$ cat config.mk
export PLATFORM = asap7
export DESIGN_NAME = grid_arbiter_flat
export DESIGN_NICKNAME = d
export VERILOG_FILES = /design/src/rtl/grid_arbiter_if.sv /design/src/rtl/grid_arbiter.sv /design/src/flat_wrapper.sv
export SDC_FILE = /design/constraint.sdc
export NUM_CORES = 1
export LEC_CHECK = 0
export BUFFER_PORTS_ARGS = -buffer_cell BUFx2_ASAP7_75t_R
export CORE_ASPECT_RATIO = 1.5
export CORE_MARGIN = 3
export CORE_UTILIZATION = 30
export CORNER = BC
export DETAILED_ROUTE_END_ITERATION = 7
export PLACE_DENSITY = 0.6
export SLEW_MARGIN = 20
export SYNTH_ARGS = -nofsm -noshare
export SYNTH_HDL_FRONTEND = slang
export SYNTH_SLANG_ARGS = --single-unit
$ cat constraint.sdc
# times in ps, capacitances in fF
create_clock -name clk -period 270 [get_ports clk]
set_clock_uncertainty 15 [all_clocks]
set_input_delay 13.5 -clock clk [delete_from_list [all_inputs] [get_ports clk]]
set_output_delay 13.5 -clock clk [all_outputs]
set_load 2 [all_outputs]
$ cat src/rtl/grid_arbiter_if.sv
// Requester-side bus of the grid RAM arbiter: packed per-requester request fields
// plus grant, read-return and error strobes.
interface grid_arbiter_if #(
   parameter int NREQ   = 2,
   parameter int DATA_W = 32,
   parameter int ADDR_W = 32
);
   logic [NREQ-1:0]        req;
   logic [NREQ-1:0]        we;
   logic [NREQ*ADDR_W-1:0] addr;
   logic [NREQ*DATA_W-1:0] wdata;
   logic [NREQ-1:0]        gnt;
   logic [NREQ-1:0]        rvalid;
   logic [DATA_W-1:0]      rdata;
   logic                   err;

   modport master (output req, we, addr, wdata, input gnt, rvalid, rdata, err);
   modport slave  (input req, we, addr, wdata, output gnt, rvalid, rdata, err);
endinterface

$ cat src/rtl/grid_arbiter.sv
// Round-robin arbiter serialising requester accesses to the single-port placement grid RAM.
// Define GRID_ARB_FIXED_PRIO_EN for fixed priority (lowest index wins) instead of round-robin.
module grid_arbiter #(
   parameter int NREQ   = 2,
   parameter int DATA_W = 32,
   parameter int ADDR_W = 32,
   parameter int DEPTH  = 16
) (
   input  logic              clk,
   input  logic              reset,
   grid_arbiter_if.slave     bus,
   output logic              mem_re,
   output logic              mem_we,
   output logic [ADDR_W-1:0] mem_addr,
   output logic [DATA_W-1:0] mem_din,
   input  logic [DATA_W-1:0] mem_dout
);
   localparam int IDX_W = (NREQ > 1) ? $clog2(NREQ) : 1;

   typedef enum logic [1:0] {IDLE, ISSUE, RDWAIT} state_t;

   state_t            state, state_nxt;
   logic [IDX_W-1:0]  last_gnt, cur_idx, sel_idx;
   logic              sel_found, cur_we, cur_inr;
   logic              sel_we, sel_inr;
   logic [ADDR_W-1:0] sel_addr;
   logic [DATA_W-1:0] sel_wdata;
   logic [NREQ-1:0]   gnt_q, gnt_nxt, rvalid_q, rvalid_nxt;
   logic              err_q, err_nxt, re_q, re_nxt, we_q, we_nxt;
   logic [ADDR_W-1:0] addr_q;
   logic [DATA_W-1:0] din_q;

   // Winner selection; round-robin search starts just after the last granted requester.
   always_comb begin
      sel_idx   = '0;
      sel_found = 1'b0;
`ifdef GRID_ARB_FIXED_PRIO_EN
      for (int i = NREQ - 1; i >= 0; i--) begin
         if (bus.req[i]) begin
            sel_idx   = IDX_W'(i);
            sel_found = 1'b1;
         end
      end
`else
      for (int i = 1; i <= NREQ; i++) begin
         if (!sel_found && bus.req[(int'(last_gnt) + i) % NREQ]) begin
            sel_idx   = IDX_W'((int'(last_gnt) + i) % NREQ);
            sel_found = 1'b1;
         end
      end
`endif
   end

   // Signed range check: negative addresses have the top bit set.
   always_comb begin
      sel_we    = bus.we[sel_idx];
      sel_addr  = bus.addr[int'(sel_idx)*ADDR_W +: ADDR_W];
      sel_wdata = bus.wdata[int'(sel_idx)*DATA_W +: DATA_W];
      sel_inr   = !sel_addr[ADDR_W-1] && (sel_addr < ADDR_W'(DEPTH));
   end

   always_comb begin
      state_nxt  = state;
      gnt_nxt    = '0;
      rvalid_nxt = '0;
      err_nxt    = 1'b0;
      re_nxt     = 1'b0;
      we_nxt     = 1'b0;
      case (state)
         IDLE: begin
            if (sel_found) begin
               state_nxt = ISSUE;
               gnt_nxt   = NREQ'(1) << sel_idx;
               err_nxt   = !sel_inr;
               re_nxt    = sel_inr && !sel_we;
               we_nxt    = sel_inr && sel_we;
            end
         end
         ISSUE: begin
            if (cur_we) begin
               state_nxt = IDLE;
            end else begin
               state_nxt  = RDWAIT;
               rvalid_nxt = NREQ'(1) << cur_idx;
            end
         end
         default: state_nxt = IDLE;
      endcase
   end

   // Strobes are registered so they line up with the state they belong to.
   always_ff @(posedge clk) begin
      if (reset) begin
         state    <= IDLE;
         last_gnt <= IDX_W'(NREQ - 1);
         cur_idx  <= '0;
         cur_we   <= 1'b0;
         cur_inr  <= 1'b0;
         gnt_q    <= '0;
         rvalid_q <= '0;
         err_q    <= 1'b0;
         re_q     <= 1'b0;
         we_q     <= 1'b0;
         addr_q   <= '0;
         din_q    <= '0;
      end else begin
         state    <= state_nxt;
         gnt_q    <= gnt_nxt;
         rvalid_q <= rvalid_nxt;
         err_q    <= err_nxt;
         re_q     <= re_nxt;
         we_q     <= we_nxt;
         if (state == IDLE && sel_found) begin
            last_gnt <= sel_idx;
            cur_idx  <= sel_idx;
            cur_we   <= sel_we;
            cur_inr  <= sel_inr;
            addr_q   <= sel_addr;
            din_q    <= sel_wdata;
         end
      end
   end

   assign bus.gnt    = gnt_q;
   assign bus.rvalid = rvalid_q;
   assign bus.err    = err_q;
   assign bus.rdata  = (|rvalid_q) ? (cur_inr ? mem_dout : '1) : '0;
   assign mem_re     = re_q;
   assign mem_we     = we_q;
   assign mem_addr   = addr_q;
   assign mem_din    = din_q;
endmodule

$ cat src/flat_wrapper.sv
// flat-port wrapper written by rule: the top's interface ports become plain ports
module grid_arbiter_flat 
#(
   parameter int NREQ   = 2,
   parameter int DATA_W = 32,
   parameter int ADDR_W = 32,
   parameter int DEPTH  = 16
)
  (clk, reset, mem_re, mem_we, mem_addr, mem_din, mem_dout, bus_req, bus_we, bus_addr, bus_wdata, bus_gnt, bus_rvalid, bus_rdata, bus_err);
  grid_arbiter_if #(.NREQ(NREQ), .DATA_W(DATA_W), .ADDR_W(ADDR_W)) bus_i ();
  input  logic clk;
  input  logic reset;
  output logic mem_re;
  output logic mem_we;
  output logic [ADDR_W-1:0] mem_addr;
  output logic [DATA_W-1:0] mem_din;
  input  logic [DATA_W-1:0] mem_dout;
  input wire logic [$bits(bus_i.req)-1:0] bus_req;
  input wire logic [$bits(bus_i.we)-1:0] bus_we;
  input wire logic [$bits(bus_i.addr)-1:0] bus_addr;
  input wire logic [$bits(bus_i.wdata)-1:0] bus_wdata;
  output wire logic [$bits(bus_i.gnt)-1:0] bus_gnt;
  output wire logic [$bits(bus_i.rvalid)-1:0] bus_rvalid;
  output wire logic [$bits(bus_i.rdata)-1:0] bus_rdata;
  output wire logic [$bits(bus_i.err)-1:0] bus_err;
  assign bus_i.req = bus_req;
  assign bus_i.we = bus_we;
  assign bus_i.addr = bus_addr;
  assign bus_i.wdata = bus_wdata;
  assign bus_gnt = bus_i.gnt;
  assign bus_rvalid = bus_i.rvalid;
  assign bus_rdata = bus_i.rdata;
  assign bus_err = bus_i.err;
  grid_arbiter #(.NREQ(NREQ), .DATA_W(DATA_W), .ADDR_W(ADDR_W), .DEPTH(DEPTH)) u_core (.clk(clk), .reset(reset), .bus(bus_i), .mem_re(mem_re), .mem_we(mem_we), .mem_addr(mem_addr), .mem_din(mem_din), .mem_dout(mem_dout));
endmodule
$ cat asap7_excerpts/config.mk
# From asap7/config.mk (excerpt)
# A value set with ?= is a default, which the design's own settings replace.
export DONT_USE_CELLS          = *x1p*_ASAP7* *xp*_ASAP7*
export DONT_USE_CELLS          += SDF* ICG*
export IO_PLACER_H             ?= M4
export IO_PLACER_V             ?= M5
export PLACE_DENSITY ?= 0.60
export MIN_ROUTING_LAYER       ?= M2
export MIN_CLK_ROUTING_LAYER   ?= M4
export MAX_ROUTING_LAYER       ?= M7
$ cat asap7_excerpts/tech.lef
# From asap7/lef/asap7_tech_1x_201209.lef (excerpt)
LAYER M2
  TYPE ROUTING ;
  DIRECTION HORIZONTAL ;
  WIDTH 0.018 ;
  PITCH 0.045 0.036 ;
END M2
LAYER M3
  TYPE ROUTING ;
  DIRECTION VERTICAL ;
  PITCH 0.036 ;
  WIDTH 0.018 ;
END M3
LAYER M4
  TYPE ROUTING ;
  DIRECTION HORIZONTAL ;
  PITCH 0.048 ;
  WIDTH 0.024 ;
END M4
LAYER M5
  TYPE ROUTING ;
  DIRECTION VERTICAL ;
  PITCH 0.048 ;
  WIDTH 0.024 ;
END M5
LAYER M6
  TYPE ROUTING ;
  DIRECTION HORIZONTAL ;
  PITCH 0.064 ;
  WIDTH 0.032 ;
END M6
LAYER M7
  TYPE ROUTING ;
  DIRECTION VERTICAL ;
  PITCH 0.064 ;
  WIDTH 0.032 ;
  TYPE ROUTING ;
  DIRECTION VERTICAL ;
END M7
# From asap7/lef/asap7sc7p5t_28_R_1x_220121a.lef (excerpt)
SITE asap7sc7p5t
  CLASS CORE ;
  SIZE 0.054 BY 0.270 ;
END asap7sc7p5t
$ cat asap7_excerpts/setRC.tcl
# From asap7/setRC.tcl (excerpt)
# Resistance in kohm and capacitance in fF, per um of wire. Final timing uses extracted values instead.
set_layer_rc -layer M2 -resistance 4.62311E-02 -capacitance 1.84542E-01
set_layer_rc -layer M3 -resistance 3.63251E-02 -capacitance 1.53955E-01
set_layer_rc -layer M4 -resistance 2.03083E-02 -capacitance 1.89434E-01
set_layer_rc -layer M5 -resistance 1.93005E-02 -capacitance 1.71593E-01
set_layer_rc -layer M6 -resistance 1.18619E-02 -capacitance 1.76146E-01
set_layer_rc -layer M7 -resistance 1.25311E-02 -capacitance 1.47030E-01
set_wire_rc -signal -resistance 3.23151E-02 -capacitance 1.73323E-01
set_wire_rc -clock -resistance 5.13971E-02 -capacitance 1.44549E-01
$ cat asap7_excerpts/cells.lib
/* An excerpt, not the whole library; the values are those that the flow read. It holds, for a
   selection of cell families, the type with the most instances after synthesis of the first run. It
   also covers part of the worst setup path after layout of the first run. Some of that path's arcs
   have their delay table, with only the index points near the path's slews and loads. Where several
   tables fit an arc's edges, the slowest sets its delay; tables that set no delay on this path are
   left out. Further tables are examples, with their first few index points only. Units and nominal
   conditions, the same in each file, are given once. Other cells, attributes and tables are
   omitted. */
/* asap7/lib/NLDM/asap7sc7p5t_INVBUF_RVT_FF_nldm_220122.lib.gz */
library (asap7sc7p5t_INVBUF_RVT_FF_nldm_211120) {
  delay_model : table_lookup;
  capacitive_load_unit (1,ff);
  leakage_power_unit : "1pW";
  time_unit : "1ps";
  voltage_unit : "1V";
  nom_temperature : 0;
  nom_voltage : 0.77;
  operating_conditions (PVT_0P77V_0C) {
    process : 1;
    temperature : 0;
    voltage : 0.77;
  }
  lu_table_template (delay_template_7x7_x1) {
    variable_1 : input_net_transition;
    variable_2 : total_output_net_capacitance;
  }
  cell (BUFx2_ASAP7_75t_R) {
    area : 0.0729;
    pin (Y) {
      direction : output;
      function : "A";
      timing () {
        related_pin : "A";
        timing_sense : positive_unate;
        timing_type : combinational;
        cell_fall (delay_template_7x7_x1) {
          index_1 ("10, 20");
          index_2 ("1.44, 2.88");
          values ( \
            "15.033, 17.2451", \
            "18.1586, 20.3794" \
          );
        }
      }
    }
    pin (A) {
      direction : input;
      capacitance : 0.577042;
      rise_capacitance : 0.577042;
      fall_capacitance : 0.576706;
    }
  }
  cell (BUFx6f_ASAP7_75t_R) {
    area : 0.1458;
    pin (Y) {
      direction : output;
      function : "A";
      timing () {
        related_pin : "A";
        timing_sense : positive_unate;
        timing_type : combinational;
        cell_fall (delay_template_7x7_x1) {
          index_1 ("20, 40");
          index_2 ("11.52, 23.04, 46.08, 92.16");
          values ( \
            "20.795, 25.6444, 34.9128, 53.1437", \
            "25.426, 30.38, 39.6808, 57.9089" \
          );
        }
      }
    }
    pin (A) {
      direction : input;
      capacitance : 1.33316;
      rise_capacitance : 1.33316;
      fall_capacitance : 1.32962;
    }
  }
  cell (INVx1_ASAP7_75t_R) {
    area : 0.04374;
    leakage_power () {
      value : 32.6162;
    }
    pin (Y) {
      direction : output;
      function : "!A";
    }
    pin (A) {
      direction : input;
      capacitance : 0.683716;
      rise_capacitance : 0.683678;
      fall_capacitance : 0.683716;
    }
  }
}
/* asap7/lib/NLDM/asap7sc7p5t_OA_RVT_FF_nldm_211120.lib.gz */
library (asap7sc7p5t_OA_RVT_FF_nldm_211120) {
  lu_table_template (delay_template_7x7_x1) {
    variable_1 : input_net_transition;
    variable_2 : total_output_net_capacitance;
  }
  cell (OA211x2_ASAP7_75t_R) {
    area : 0.11664;
    leakage_power () {
      value : 109.87;
    }
    pin (Y) {
      direction : output;
      function : "(A1 * B * C) + (A2 * B * C)";
      timing () {
        related_pin : "B";
        timing_sense : positive_unate;
        timing_type : combinational;
        when : "(A1 * A2 * C)";
        cell_fall (delay_template_7x7_x1) {
          index_1 ("5, 10, 20");
          index_2 ("1.44, 2.88");
          values ( \
            "25.5709, 28.4498", \
            "27.1545, 30.0301", \
            "30.2822, 33.1619" \
          );
        }
      }
    }
    pin (A1) {
      direction : input;
      capacitance : 0.541166;
      rise_capacitance : 0.536639;
      fall_capacitance : 0.541166;
    }
    pin (A2) {
      direction : input;
      capacitance : 0.570419;
      rise_capacitance : 0.570067;
      fall_capacitance : 0.570419;
    }
    pin (B) {
      direction : input;
      capacitance : 0.437017;
      rise_capacitance : 0.437017;
      fall_capacitance : 0.430291;
    }
    pin (C) {
      direction : input;
      capacitance : 0.447261;
      rise_capacitance : 0.447261;
      fall_capacitance : 0.439142;
    }
  }
  cell (OA21x2_ASAP7_75t_R) {
    area : 0.10206;
    pin (Y) {
      direction : output;
      function : "(A1 * B) + (A2 * B)";
      timing () {
        related_pin : "A1";
        timing_sense : positive_unate;
        timing_type : combinational;
        cell_fall (delay_template_7x7_x1) {
          index_1 ("20, 40");
          index_2 ("11.52, 23.04");
          values ( \
            "34.0033, 47.6281", \
            "37.8566, 51.5199" \
          );
        }
      }
    }
    pin (A1) {
      direction : input;
      capacitance : 0.618357;
      rise_capacitance : 0.61012;
      fall_capacitance : 0.618357;
    }
    pin (A2) {
      direction : input;
      capacitance : 0.64849;
      rise_capacitance : 0.64849;
      fall_capacitance : 0.648421;
    }
    pin (B) {
      direction : input;
      capacitance : 0.636321;
      rise_capacitance : 0.636321;
      fall_capacitance : 0.629252;
    }
  }
}
/* asap7/lib/NLDM/asap7sc7p5t_SIMPLE_RVT_FF_nldm_211120.lib.gz */
library (asap7sc7p5t_SIMPLE_RVT_FF_nldm_250407) {
  lu_table_template (delay_template_7x7) {
    variable_1 : input_net_transition;
    variable_2 : total_output_net_capacitance;
  }
  power_lut_template (power_template_7x7) {
    variable_1 : input_transition_time;
    variable_2 : total_output_net_capacitance;
  }
  cell (AND2x2_ASAP7_75t_R) {
    area : 0.08748;
    cell_leakage_power : 91.3895;
    leakage_power () {
      value : 91.3895;
    }
    pin (Y) {
      direction : output;
      function : "(A * B)";
      timing () {
        related_pin : "B";
        timing_sense : positive_unate;
        timing_type : combinational;
        cell_fall (delay_template_7x7) {
          index_1 ("20, 40, 80");
          index_2 ("1.44, 2.88");
          values ( \
            "18.7696, 20.9977", \
            "23.5796, 25.9486", \
            "30.38, 32.9329" \
          );
        }
      }
      internal_power () {
        related_pin : "B";
        rise_power (power_template_7x7) {
          index_1 ("5, 10");
          index_2 ("1.44, 2.88, 5.76");
          values ( \
            "0.577474, 0.596758, 0.615319", \
            "0.568742, 0.585598, 0.606037" \
          );
        }
      }
    }
    pin (A) {
      direction : input;
      capacitance : 0.565527;
      rise_capacitance : 0.565527;
      fall_capacitance : 0.554236;
    }
    pin (B) {
      direction : input;
      capacitance : 0.577011;
      rise_capacitance : 0.576139;
      fall_capacitance : 0.577011;
    }
  }
  cell (OR3x1_ASAP7_75t_R) {
    area : 0.08748;
    cell_leakage_power : 72.8067;
    leakage_power () {
      value : 72.8067;
    }
    pin (Y) {
      direction : output;
      function : "(A) + (B) + (C)";
      timing () {
        related_pin : "B";
        timing_sense : positive_unate;
        timing_type : combinational;
        cell_fall (delay_template_7x7) {
          index_1 ("5, 10, 20");
          index_2 ("0.72, 1.44");
          values ( \
            "19.2169, 21.7814", \
            "20.2748, 22.8326", \
            "22.4748, 25.0305" \
          );
        }
      }
    }
    pin (A) {
      direction : input;
      capacitance : 0.653695;
      rise_capacitance : 0.653695;
      fall_capacitance : 0.652467;
    }
    pin (B) {
      direction : input;
      capacitance : 0.613187;
      rise_capacitance : 0.60146;
      fall_capacitance : 0.613187;
    }
    pin (C) {
      direction : input;
      capacitance : 0.646268;
      rise_capacitance : 0.633163;
      fall_capacitance : 0.646268;
    }
  }
}
/* asap7/lib/NLDM/asap7sc7p5t_SEQ_RVT_FF_nldm_220123.lib */
library (asap7sc7p5t_SEQ_RVT_FF_nldm_220123) {
  lu_table_template (delay_template_7x7) {
    variable_1 : input_net_transition;
    variable_2 : total_output_net_capacitance;
  }
  power_lut_template (passive_power_template_7x1) {
    variable_1 : input_transition_time;
  }
  cell (DFFHQNx1_ASAP7_75t_R) {
    area : 0.2916;
    leakage_power () {
      value : 150.698;
    }
    pin (QN) {
      direction : output;
      function : "IQN";
      timing () {
        related_pin : "CLK";
        timing_sense : non_unate;
        timing_type : rising_edge;
        cell_fall (delay_template_7x7) {
          index_1 ("10, 20, 40");
          index_2 ("2.88, 5.76");
          values ( \
            "43.095, 51.954", \
            "45.8049, 54.6668", \
            "49.7248, 58.5865" \
          );
        }
      }
    }
    pin (CLK) {
      direction : input;
      capacitance : 0.52201;
      rise_capacitance : 0.517449;
      fall_capacitance : 0.52201;
      internal_power () {
        when : "(!D * !QN)";
        fall_power (passive_power_template_7x1) {
          index_1 ("5, 10, 20");
          values ( \
            "0.729938, 0.724046, 0.718802" \
          );
        }
      }
    }
    pin (D) {
      direction : input;
      capacitance : 0.62135;
      rise_capacitance : 0.62135;
      fall_capacitance : 0.619256;
    }
    ff (IQN,IQNN) {
      clocked_on : "CLK";
      next_state : "!D";
    }
  }
}
; Use of the excerpt's cells after synthesis of the first run
[synth_cell_usage]
columns = lib_cell, count, area_um2
row1 = AND2x2, 132, 11.547
row2 = INVx1, 78, 3.412
row3 = DFFHQNx1, 77, 22.453
row4 = OA211x2, 67, 7.815
row5 = OR3x1, 66, 5.774
row6 = OA21x2, 34, 3.470
row7 = BUFx2, 32, 2.333
row8 = BUFx6f, 4, 0.583
row9 = other types (17), 53, 5.438
row10 = total, 543, 62.825

; Cell delays on the worst setup path of the routed design of the first run
; Loads are pin plus wire capacitance. Wire resistance can move a delay away from a plain table lookup.
[layout_path_start]
path_kind = reg2reg
launch_clock_arrival_ps = 47.7
[layout_path_arcs]
columns = lib_cell, pins, edge_in_out, input_wire_delay_ps, input_transition_ps, load_fF, cell_delay_ps, out_arrival_ps
row1 = DFFHQNx1, CLK->QN, rise->fall, 0.0, 19.1, 5.22, 52.6, 100.3
row2 = OA21x2, A1->Y, fall->fall, 0.3, 37.2, 12.16, 36.4, 137.0
row3 = BUFx6f, A->Y, fall->fall, 0.9, 37.7, 30.19, 24.7, 162.6
row4 = AND2x2, B->Y, fall->fall, 19.9, 67.7, 0.71, 27.0, 209.6
row5 = OR3x1, B->Y, fall->fall, 0.1, 7.6, 0.77, 19.9, 229.5
row6 = BUFx2, A->Y, fall->fall, 0.1, 10.3, 0.54, 13.8, 243.3
row7 = OA211x2, B->Y, fall->fall, 0.0, 4.8, 0.75, 24.1, 267.5
[layout_path_end]
arrival_ps = 267.6
required_time_ps = 303.6
path_slack_ps = 36.0

==> summary.md, run 1 <==
| Metric | Value |
|---|---|
| Initial Utilization | 0.309 |
| Clk root buf | BUFx4 |
| Cell depth of the worst hold path | 4 |
| PwrDens | around 15000 nW/um^2 |
| Final Cycle Share | 0.867 |
| Slew Limit Fails | 0 |
| Async set or reset register ratio after synthesis | 0 |
| WL M3 | about 1000 um |
| Setup-failing EPs final | 0 |
| Worst slew margin | 0.707 |
| Largest cells by area after synthesis | DFFHQNx1 (36%), AND2x2 (18%), OA211x2 (12%), OR3x1 (9.2%), OA21x2 (5.5%) |
| WP buf/inv | 2 |
| Largest stage delay, worst path | about 53 ps |
| Die ar. | approximately 420 sq um |
| Hold endpoint | u_core.mem_addr[30] |
| Seq/Total Area, Yosys | 0.357 |
| Num rows | 64 |
| Max Cap Viol | 0 |
| Mapped cell area | ~63 sq um |
| Share of cells above drive strength 1 | 0.719 |
| Grt total ovfl | 0 |
| TritonCTS clock tree | built |
| Largest net degree at the start of global routing | 69 |
| H-Tree Level Count | 3 |
| Die height | around 24 um |
| Synth unique cells | 25 |
| Fin nets | about 1100 |
| First-pass GRT wire length | between 3000 and 4000 um |
| WHS | just under 3 ps |
| Worst slew pin tran | about 94 ps |
| WL/cell | roughly 2.4 um |
| CP startpoint kind | flip-flop |
| Total Power | 1440 uW |
| Leakage | between 0.06 and 0.07 uW |
| M4 wire length | between 300 and 400 um |
| Most frequent cell after synthesis | AND2x2 |
| Vias per cell | 6.00 |
| Hold Startpoint | bus_addr[30] |
| Gpl congestion | between 0.5 and 0.6 |
| Setup TNS | 0 ps |
| Yosys reg bits | between 70 and 80 |
| Syn-to-layout area delta | 53.3% |
| Mapped Cells | 543 |
| Crit path kind | flip-flop to flip-flop |
| Clk pin slew, worst setup/hold paths | just under 20 ps |
| Total track usage | 0.0704 |
| Number of CTS-inserted buffers | 9 |
| Cell family with most CP delay | compound AO/OA/AOI/OAI gates |
| Max FO, Critical Path | 38 |
| Largest area contributor in the netlist | DFFHQNx1 |
| Worst Setup SP | u_core.last_gnt |
| Cells along the critical path | OA21x2 -> BUFx6f -> AND2x2 -> OR3x1 -> BUFx2 -> OA211x2 |
| WL final | 2540 um |
| VDD IR max | 0.00374 V |
| M2 WL | just under 800 um |
| Post-Syn Nets | 709 |
| CTS max path bufs | 2 |
| Number of post-CTS setup repair buffers | 0 |
| Vias in the first global route | between 6000 and 7000 |
| Ys Warns | 1 |
| Data required time of the worst path | approximately 300 ps |
| Clock Sinks | a little under 80 |
| R2R Path Start | u_core.last_gnt |
| Unrepaired setup endpoints after global routing | no |
| Hold Vio Cnt, Final | 0 |
| Avg Cell Area, Syn | approximately 0.12 sq um |
| Initial drt markers | 98 |
| Ys flop type | DFFHQNx1 |
| Arr. time, crit path | approximately 270 ps |
| Path depth of the worst reg2reg path | 6 |
| TritonRoute pass-1 iters | 4 |
| Reg2Reg Capture Point | u_core.mem_din[13] |
| CP max-delay cell | DFFHQNx1 |
| Buffers on Ports | 268 |
| Status | complete, no violations |
| Synth cell count leaders | AND2x2 (132), INVx1 (78), DFFHQNx1 (77) |
| Yosys top cell area share | 0.357 |
| Achievable clock frequency | approximately 4300 MHz |
| Core footprint | 203 sq um |
| Antenna Cells | 0 |
| Post-detailed-route count of antenna-violating nets | 0 |
| Crit end category | flip-flop |
| R2r setup slk | approximately 36 ps |
| Die width | around 18 um |
| Vias | between 6000 and 7000 |
| Final min period | 234 ps |
| HPWL after DPL | about 2000 um |
| Total I/O pin count | ~270 |
| Hold Crit Class | primary input to flip-flop |
| DRC | 0 |
| Worst skew pair latency | roughly 48 ps |
[state kept, by name, indices dropped and copies added (netlist names)]
name and count:
u_core.cur_inr 1, u_core.mem_din 32, u_core.last_gnt 1, u_core.cur_we 1
u_core.mem_re 1, u_core.cur_idx 1, u_core.mem_addr 32, u_core.state 2
u_core.bus.rvalid 2, u_core.bus.gnt 2, u_core.mem_we 1, u_core.bus.err 1
[cells by family after synthesis]
family / after synthesis / share of synthesized area
buffers and inverters: 123 / 0.115
AOI/OAI and AO/OA: 118 / 0.209
DFF: 77 / 0.357
and+or+nand+nor: 225 / 0.318
[worst register-to-register path, delay by kind of cell, from the launching register on]
kind	cells	stage delay, ps
compound gates	2	61
buf+inv	2	39
flops	1	53
simple gates	2	67
[area by class of cell]
cell class	count	area (sq um)
inverter	81	3.62
clock inverter	3	0.306
timing repair buffer	416	30.7
multi-input combinational	343	33.1
clock buffer	13	2.35
sequential	77	22.5
fill	1155	107
tap	128	3.73
[cells in the final DEF (no fill, tap or decap), drive strengths merged]
cell type / instances
AND4: 4
DFFHQN: 77
AOI211: 2
AND2: 132
OAI21: 1
AND5: 1
OR3: 66
OA211: 67
OA21: 34
AO32: 1
AND3: 2
OR4: 12
INV: 84
AOI22: 1
BUF: 429
NOR2: 4
AO21: 9
NAND2: 4
AOI21: 3
[through the flow]
stage / setup WS [ps] / std cells / area (sq um) / utilization
CTS: 36.1 / 1055 / 95.9 / 0.471
global route: 27.8 / 1061 / 96.3 / 0.474
global placement: 50.0 / 909 / 83.8 / 0.412
detailed placement: 47.8 / 909 / 83.8 / 0.412
finish: 36.0 / 1061 / 96.3 / 0.474
floorplan: 68.5 / 543 / 62.8 / -
[worst max-delay path by stage]
| stage | end | cells after the start |
|---|---|---|
| final | u_core.mem_din[13] | 6 |
| after floorplan | u_core.mem_re | 7 |
| after CTS | bus_rdata[8] | 4 |
| after global placement | u_core.mem_re | 5 |
| after global routing | bus_rdata[7] | 4 |
| after detailed placement | u_core.mem_we | 5 |
[metal layers]
layer,global-route usage,vias to the layer above,share of wire
M6,0,0,0
M4,0.0503,142,0.15
M3,0.125,414,0.41
M7,0,-,0
M5,0.0597,0,0.13
M2,0.116,3234,0.31
M1,-,2572,-
[power breakdown]
group	total (uW)	internal [uW]	switching (uW)
clock network	419	245	174
logic	513	293	220
registers	512	497	15.9
total	1440	1030	411
[repair_timing]
| item | 4_1_cts | 5_1_grt |
|---|---|---|
| hold buffers | 130 | 6 |
| gates resized for setup | 0 | 0 |
| endpoints found under the hold margin | 68 | 5 |
Power figures use the tool's default switching activity.
==> inputs of run 2 (changes only) <==
--- a/config.mk
+++ b/config.mk
@@ -6,12 +6,13 @@
 export NUM_CORES = 1
 export LEC_CHECK = 0
 export BUFFER_PORTS_ARGS = -buffer_cell BUFx2_ASAP7_75t_R
+export CAP_MARGIN = 20
 export CORE_ASPECT_RATIO = 1.5
 export CORE_MARGIN = 3
 export CORE_UTILIZATION = 30
 export CORNER = BC
 export DETAILED_ROUTE_END_ITERATION = 7
-export PLACE_DENSITY = 0.6
+export PLACE_DENSITY = 0.62
 export SLEW_MARGIN = 20
 export SYNTH_ARGS = -nofsm -noshare
 export SYNTH_HDL_FRONTEND = slang
==> constraint.sdc (replaced) <==
# times in ps, capacitances in fF
create_clock -name clk -period 200 [get_ports clk]
set_clock_uncertainty 15 [all_clocks]
set_input_delay 10 -clock clk [delete_from_list [all_inputs] [get_ports clk]]
set_output_delay 10 -clock clk [all_outputs]
set_load 2 [all_outputs]
==> run 2 against run 1 <==
Effect of this change: critical endpoint is now u_core.mem_addr[1]; routed wire length up 1.7%; the flow now finishes with violations (setup timing); combinational power up 36%; register-to-register slack worse by 38 ps.
==> summary.md, run 2 (synthesis results as in run 1) <==
| Metric | Value |
|---|---|
| Status | complete, but fails checks |
| Failing checks | setup timing |
| H-Tree Level Count | 3 |
| Largest net degree at the start of global routing | 49 |
| Final min period | about 200 ps |
| Clk root buf | BUFx4 |
| Grt total ovfl | 0 |
| Vias per cell | 6.04 |
| Crit end category | flip-flop |
| Slew Limit Fails | 0 |
| Share of cells above drive strength 1 | 0.726 |
| Syn-to-layout area delta | 56.9% |
| Initial drt markers | around 140 |
| HPWL after DPL | about 2000 um |
| WL final | around 2600 um |
| Worst slew margin | 0.702 |
| Setup TNS | -13.8 ps |
| WL M3 | about 1100 um |
| TritonCTS clock tree | built |
| Antenna Cells | 0 |
| VDD IR max | 0.00542 V |
| Leakage | ~0.067 uW |
| Clk pin slew, worst setup/hold paths | between 15 and 20 ps |
| M4 wire length | 409 um |
| Num rows | 64 |
| Max Cap Viol | 0 |
| Worst slew pin tran | 95.4 ps |
| Final Cycle Share | 1.01 |
| Gpl congestion | approximately 0.55 |
| CTS max path bufs | 2 |
| Final WS setup | -2.04 ps |
| Max FO, Critical Path | 39 |
| PwrDens | around 20000 nW/um^2 |
| TritonRoute pass-1 iters | 4 |
| Commonest non-fill, non-tap cells in the layout | BUFx2 (418), AND2x2 (131), INVx1 (78) |
| Hold Vio Cnt, Final | 0 |
| Data required time of the worst path | roughly 230 ps |
| Clock Sinks | between 70 and 80 |
| Die height | 23.7 um |
| Total Power | between 2000 and 2500 uW |
| Die ar. | approximately 420 sq um |
| Commonest non-fill, non-tap cell in the layout | BUFx2 |
| Buffers on Ports | about 270 |
| Post-detailed-route count of antenna-violating nets | 0 |
| Achievable clock frequency | between 4000 and 5000 MHz |
| Number of CTS-inserted buffers | 9 |
| Arr. time, crit path | 235 ps |
| CP startpoint kind | flip-flop |
| Number of post-CTS setup repair buffers | 0 |
| Core footprint | between 200 and 250 sq um |
| Total I/O pin count | about 270 |
| Total track usage | 0.0715 |
| Utilization after layout | 0.485 |
| Placement Setup Slack | roughly 0.11 ps |
| Fin nets | between 1000 and 1500 |
| Crit path kind | flip-flop to flip-flop |
| Setup-failing EPs final | 10 |
| DRC | 0 |
| Worst skew pair latency | roughly 49 ps |
| Initial Utilization | 0.309 |
| WL/cell | 2.39 um |
| Unrepaired setup endpoints after global routing | yes |
| Hold Crit Class | primary input to flip-flop |
| Vias | between 6000 and 7000 |
| Die width | between 15 and 20 um |
| First-pass GRT wire length | between 3000 and 4000 um |
| M2 WL | just over 800 um |
| Vias in the first global route | around 6300 |
[run 2: cell types whose count changed in the layout (fill, tap and decap cells not counted)]
cell,delta
BUFx2,+14
INVx5,-3
BUFx3,+1
DFFHQNx1,-1
DFFHQNx2,+1
INVx3,+1
BUFx10,+2
BUFx12,+2
AND2x4,+1
BUFx4f,+1
AND2x2,-1
BUFx6f,+2
[run 2: critical path, cell delays in order, from the launching register on]
cell and delay [ps]:
DFFHQNx1 40, AND2x2 19, OAI21x1 14, BUFx10 24
OR3x1 30, BUFx2 13, OA211x2 24
[run 2: timing repair]
action / 4_1_cts / 5_1_grt
endpoints found under the setup margin: 32 / 62
endpoints found under the hold margin: 73 / 0
hold buffers: 150 / 0
gates resized for setup: 1 / 6
[run 2: report_power, final]
part           internal [uW]  total, uW  switching, uW  leakage, uW
clock network            387        611            223      0.00265
logic                    398        697            299       0.0518
registers                671        692           21.2       0.0124
total                   1460       2000            544       0.0668
[run 2: stage by stage]
stage	instance area, sq um	hold slack (ps)	instances
floorplan	62.8	2.04	543
global placement	84.5	17.0	915
detailed placement	84.5	17.0	915
CTS	98.3	2.01	1081
global route	98.6	0.433	1081
finish	98.6	3.50	1081
[run 2: routing by layer]
| metal | share of wire | track usage |
|---|---|---|
| M6 | 0 | 0 |
| M2 | 0.31 | 0.120 |
| M5 | 0.12 | 0.0565 |
| M7 | 0 | 0 |
| M3 | 0.41 | 0.125 |
| M4 | 0.16 | 0.0556 |
[run 2: final cells by class]
class	count	area [sq um]
multi-input cells	343	33.2
inverters	81	3.62
fillers	1073	105
repair buffers	436	32.7
flip-flops and latches	77	22.5
well taps	128	3.73
clock buffers	15	2.81
clock inverters	1	0.0729
[run 2: path summary, 6_finish.rpt]
path                        start  slack, ps  cells after the start                  end
setup / recovery  u_core.state[0]         -2                      6   u_core.mem_addr[1]
hold / removal       bus_addr[51]          4                      5  u_core.mem_addr[19]
setup reg to reg  u_core.state[0]         -2                      6   u_core.mem_addr[1]
hold reg to reg   u_core.state[1]         25                      1      u_core.state[1]
==> inputs of run 3 (changes only) <==
--- a/config.mk
+++ b/config.mk
@@ -12,6 +12,7 @@
 export CORE_UTILIZATION = 30
 export CORNER = BC
 export DETAILED_ROUTE_END_ITERATION = 7
+export HOLD_SLACK_MARGIN = 5.0
 export PLACE_DENSITY = 0.62
 export SLEW_MARGIN = 20
 export SYNTH_ARGS = -nofsm -noshare
==> constraint.sdc (replaced) <==
# times in ps, capacitances in fF
create_clock -name clk -period 200 [get_ports clk]
set_clock_uncertainty 15 [all_clocks]
set_input_delay 20 -clock clk [delete_from_list [all_inputs] [get_ports clk]]
set_output_delay 20 -clock clk [all_outputs]
set_load 2 [all_outputs]
==> run 3 against run 2 <==
Effect of this change: the run still ends with setup timing unresolved; routed wire length is essentially flat; final area grew 1.7%; setup slack gained 1.0 ps; power grew 3.2%; cell count shrank 0.93%; global-route usage is essentially flat; largest cell class is now non-clock buffers; highest routed layer unchanged.
==> summary.md, run 3 (synthesis results as in run 1) <==
| Metric | Value |
|---|---|
| Die width | ~18 um |
| Share of cells above drive strength 1 | 0.724 |
| Final Cycle Share | 1.01 |
| TritonRoute pass-1 iters | 4 |
| WL/cell | 2.42 um |
| Largest net degree at the start of global routing | 49 |
| Syn-to-layout area delta | 59.5% |
| Arr. time, crit path | ~230 ps |
| Max Cap Viol | 0 |
| Max FO, Critical Path | 39 |
| Clock Sinks | 77 |
| PwrDens | approximately 20000 nW/um^2 |
| Clk root buf | BUFx4 |
| Crit end category | flip-flop |
| CP startpoint kind | flip-flop |
| TritonCTS clock tree | built |
| Post-detailed-route count of antenna-violating nets | 0 |
| Area of the multi-input gates | approximately 33 sq um |
| Failing checks | setup timing |
| WL final | 2590 um |
| Worst slew margin | 0.790 |
| Placement Setup Slack | -0.0397 ps |
| Register area | 22.5 sq um |
| Final WS setup | -1.02 ps |
| CTS max path bufs | 2 |
| GR peak layer | M3 |
| Fillers | around 1100 |
| Utilization after layout | 0.493 |
| Core footprint | 203 sq um |
| Grt total ovfl | 0 |
| Final min period | between 200 and 250 ps |
| End of the critical path | u_core.mem_din[17] |
| Data required time of the worst path | ~230 ps |
| Path depth of the worst reg2reg path | 6 |
| Setup-failing EPs final | 1 |
| Die ar. | approximately 420 sq um |
| Fin nets | approximately 1100 |
| Setup TNS | -1.02 ps |
| Initial drt markers | 88 |
| First-pass GRT wire length | between 3000 and 4000 um |
| Status | complete, but fails checks |
| Total I/O pin count | approximately 270 |
| HPWL after DPL | approximately 2000 um |
| Clk pin slew, worst setup/hold paths | approximately 19 ps |
| Num rows | 64 |
| Fin area | roughly 100 sq um |
| DRC | 0 |
| Worst slew pin tran | a little under 70 ps |
| Commonest non-fill, non-tap cell in the layout | BUFx2 |
| Buffers on Ports | around 270 |
| M3 track demand over resource | 0.131 |
| Hold Crit Class | primary input to flip-flop |
| Vias in the first global route | around 6400 |
| Leakage | 0.0701 uW |
| Initial Utilization | 0.309 |
| Slew Limit Fails | 0 |
| M2 GRT Util | 0.117 |
| Worst skew pair latency | between 40 and 50 ps |
| Unrepaired setup endpoints after global routing | yes |
| Antenna Cells | 0 |
| Number of CTS-inserted buffers | 9 |
| VDD IR max | approximately 0.0054 V |
| Die height | 23.7 um |
| M4 Use GR | 0.0554 |
| R2r setup slk | -1 ps |
| Reg2Reg Capture Point | u_core.mem_din[17] |
| R2R Path Start | u_core.state[0] |
| Gpl congestion | roughly 0.56 |
| Worst Setup SP | u_core.state[0] |
| Commonest non-fill, non-tap cells in the layout | BUFx2 (372), AND2x2 (131), INVx1 (78) |
| Vias | 6454 |
| H-Tree Level Count | 3 |
| Total track usage | 0.0716 |
| Cell Area, Placed | about 85 sq um |
| Hold Vio Cnt, Final | 0 |
| Total Power | 2060 uW |
| Achievable clock frequency | 4970 MHz |
| Vias per cell | roughly 6.0 |
| Crit path kind | flip-flop to flip-flop |
[run 3: cell types whose count changed in the layout (fill, tap and decap cells not counted)]
cell	before	now
BUFx2	418	372
BUFx6f	6	32
BUFx3	9	18
BUFx12	2	4
AO21x1	9	8
AO21x2	0	1
BUFx4f	2	1
BUFx5	0	1
INVx3	3	2
[run 3: repair_timing]
| item | 4_1_cts | 5_1_grt |
|---|---|---|
| setup buffers | 0 | 2 |
| pin swaps | 1 | 4 |
| hold endpoints to repair | 65 | 5 |
| gates resized for setup | 37 | 33 |
| endpoints found under the setup margin | 32 | 62 |
| gates cloned | 1 | 0 |
| hold buffers | 130 | 6 |
[run 3: final cells by class]
cell class / count / area share
Clock buffer: 16 / 0.0316
Inverter: 81 / 0.0361
Multi-Input combinational cell: 343 / 0.331
Sequential cell: 77 / 0.224
Tap cell: 128 / 0.0373
Timing Repair Buffer: 426 / 0.339
[run 3: routing by layer]
layer / vias to the layer above / wire, um
M7: - / 0
M6: 0 / 0
M5: 0 / 300
M4: 142 / 382
M3: 430 / 1090
M2: 3290 / 818
M1: 2592 / -
[run 3: power breakdown]
group | internal, uW | switching [uW]
Clock | 440 | 219
Sequential | 672 | 21.1
Combinational | 411 | 301
Total | 1520 | 542
[run 3: worst min-delay path by stage]
| stage | startpoint | end | slack (ps) | depth (start not counted) |
|---|---|---|---|---|
| after CTS | bus_addr[56] | u_core.mem_addr[24] | 5 | 4 |
| after detailed placement | u_core.state[1] | u_core.state[1] | 24 | 1 |
| final | bus_addr[25] | u_core.mem_addr[25] | 8 | 4 |
| after floorplan | bus_we[1] | u_core.mem_re | 12 | 2 |
| after global routing | bus_addr[9] | u_core.mem_addr[9] | 5 | 4 |
| after global placement | u_core.state[1] | u_core.state[1] | 24 | 1 |
[run 3: through the flow]
| step | std cells | hold WS, ps |
|---|---|---|
| final | 1071 | 7.80 |
| after global routing | 1071 | 5.01 |
| after CTS | 1063 | 5.01 |
| after detailed placement | 916 | 24.3 |
| after global placement | 916 | 24.0 |
| after floorplan | 543 | 12.0 |
[run 3: critical path, stage by stage (launching register included)]
cell	delay (ps)
DFFHQNx1	41
AND2x2	20
OAI21x1	14
BUFx10	24
OR3x1	30
BUFx2	14
OA211x2	24
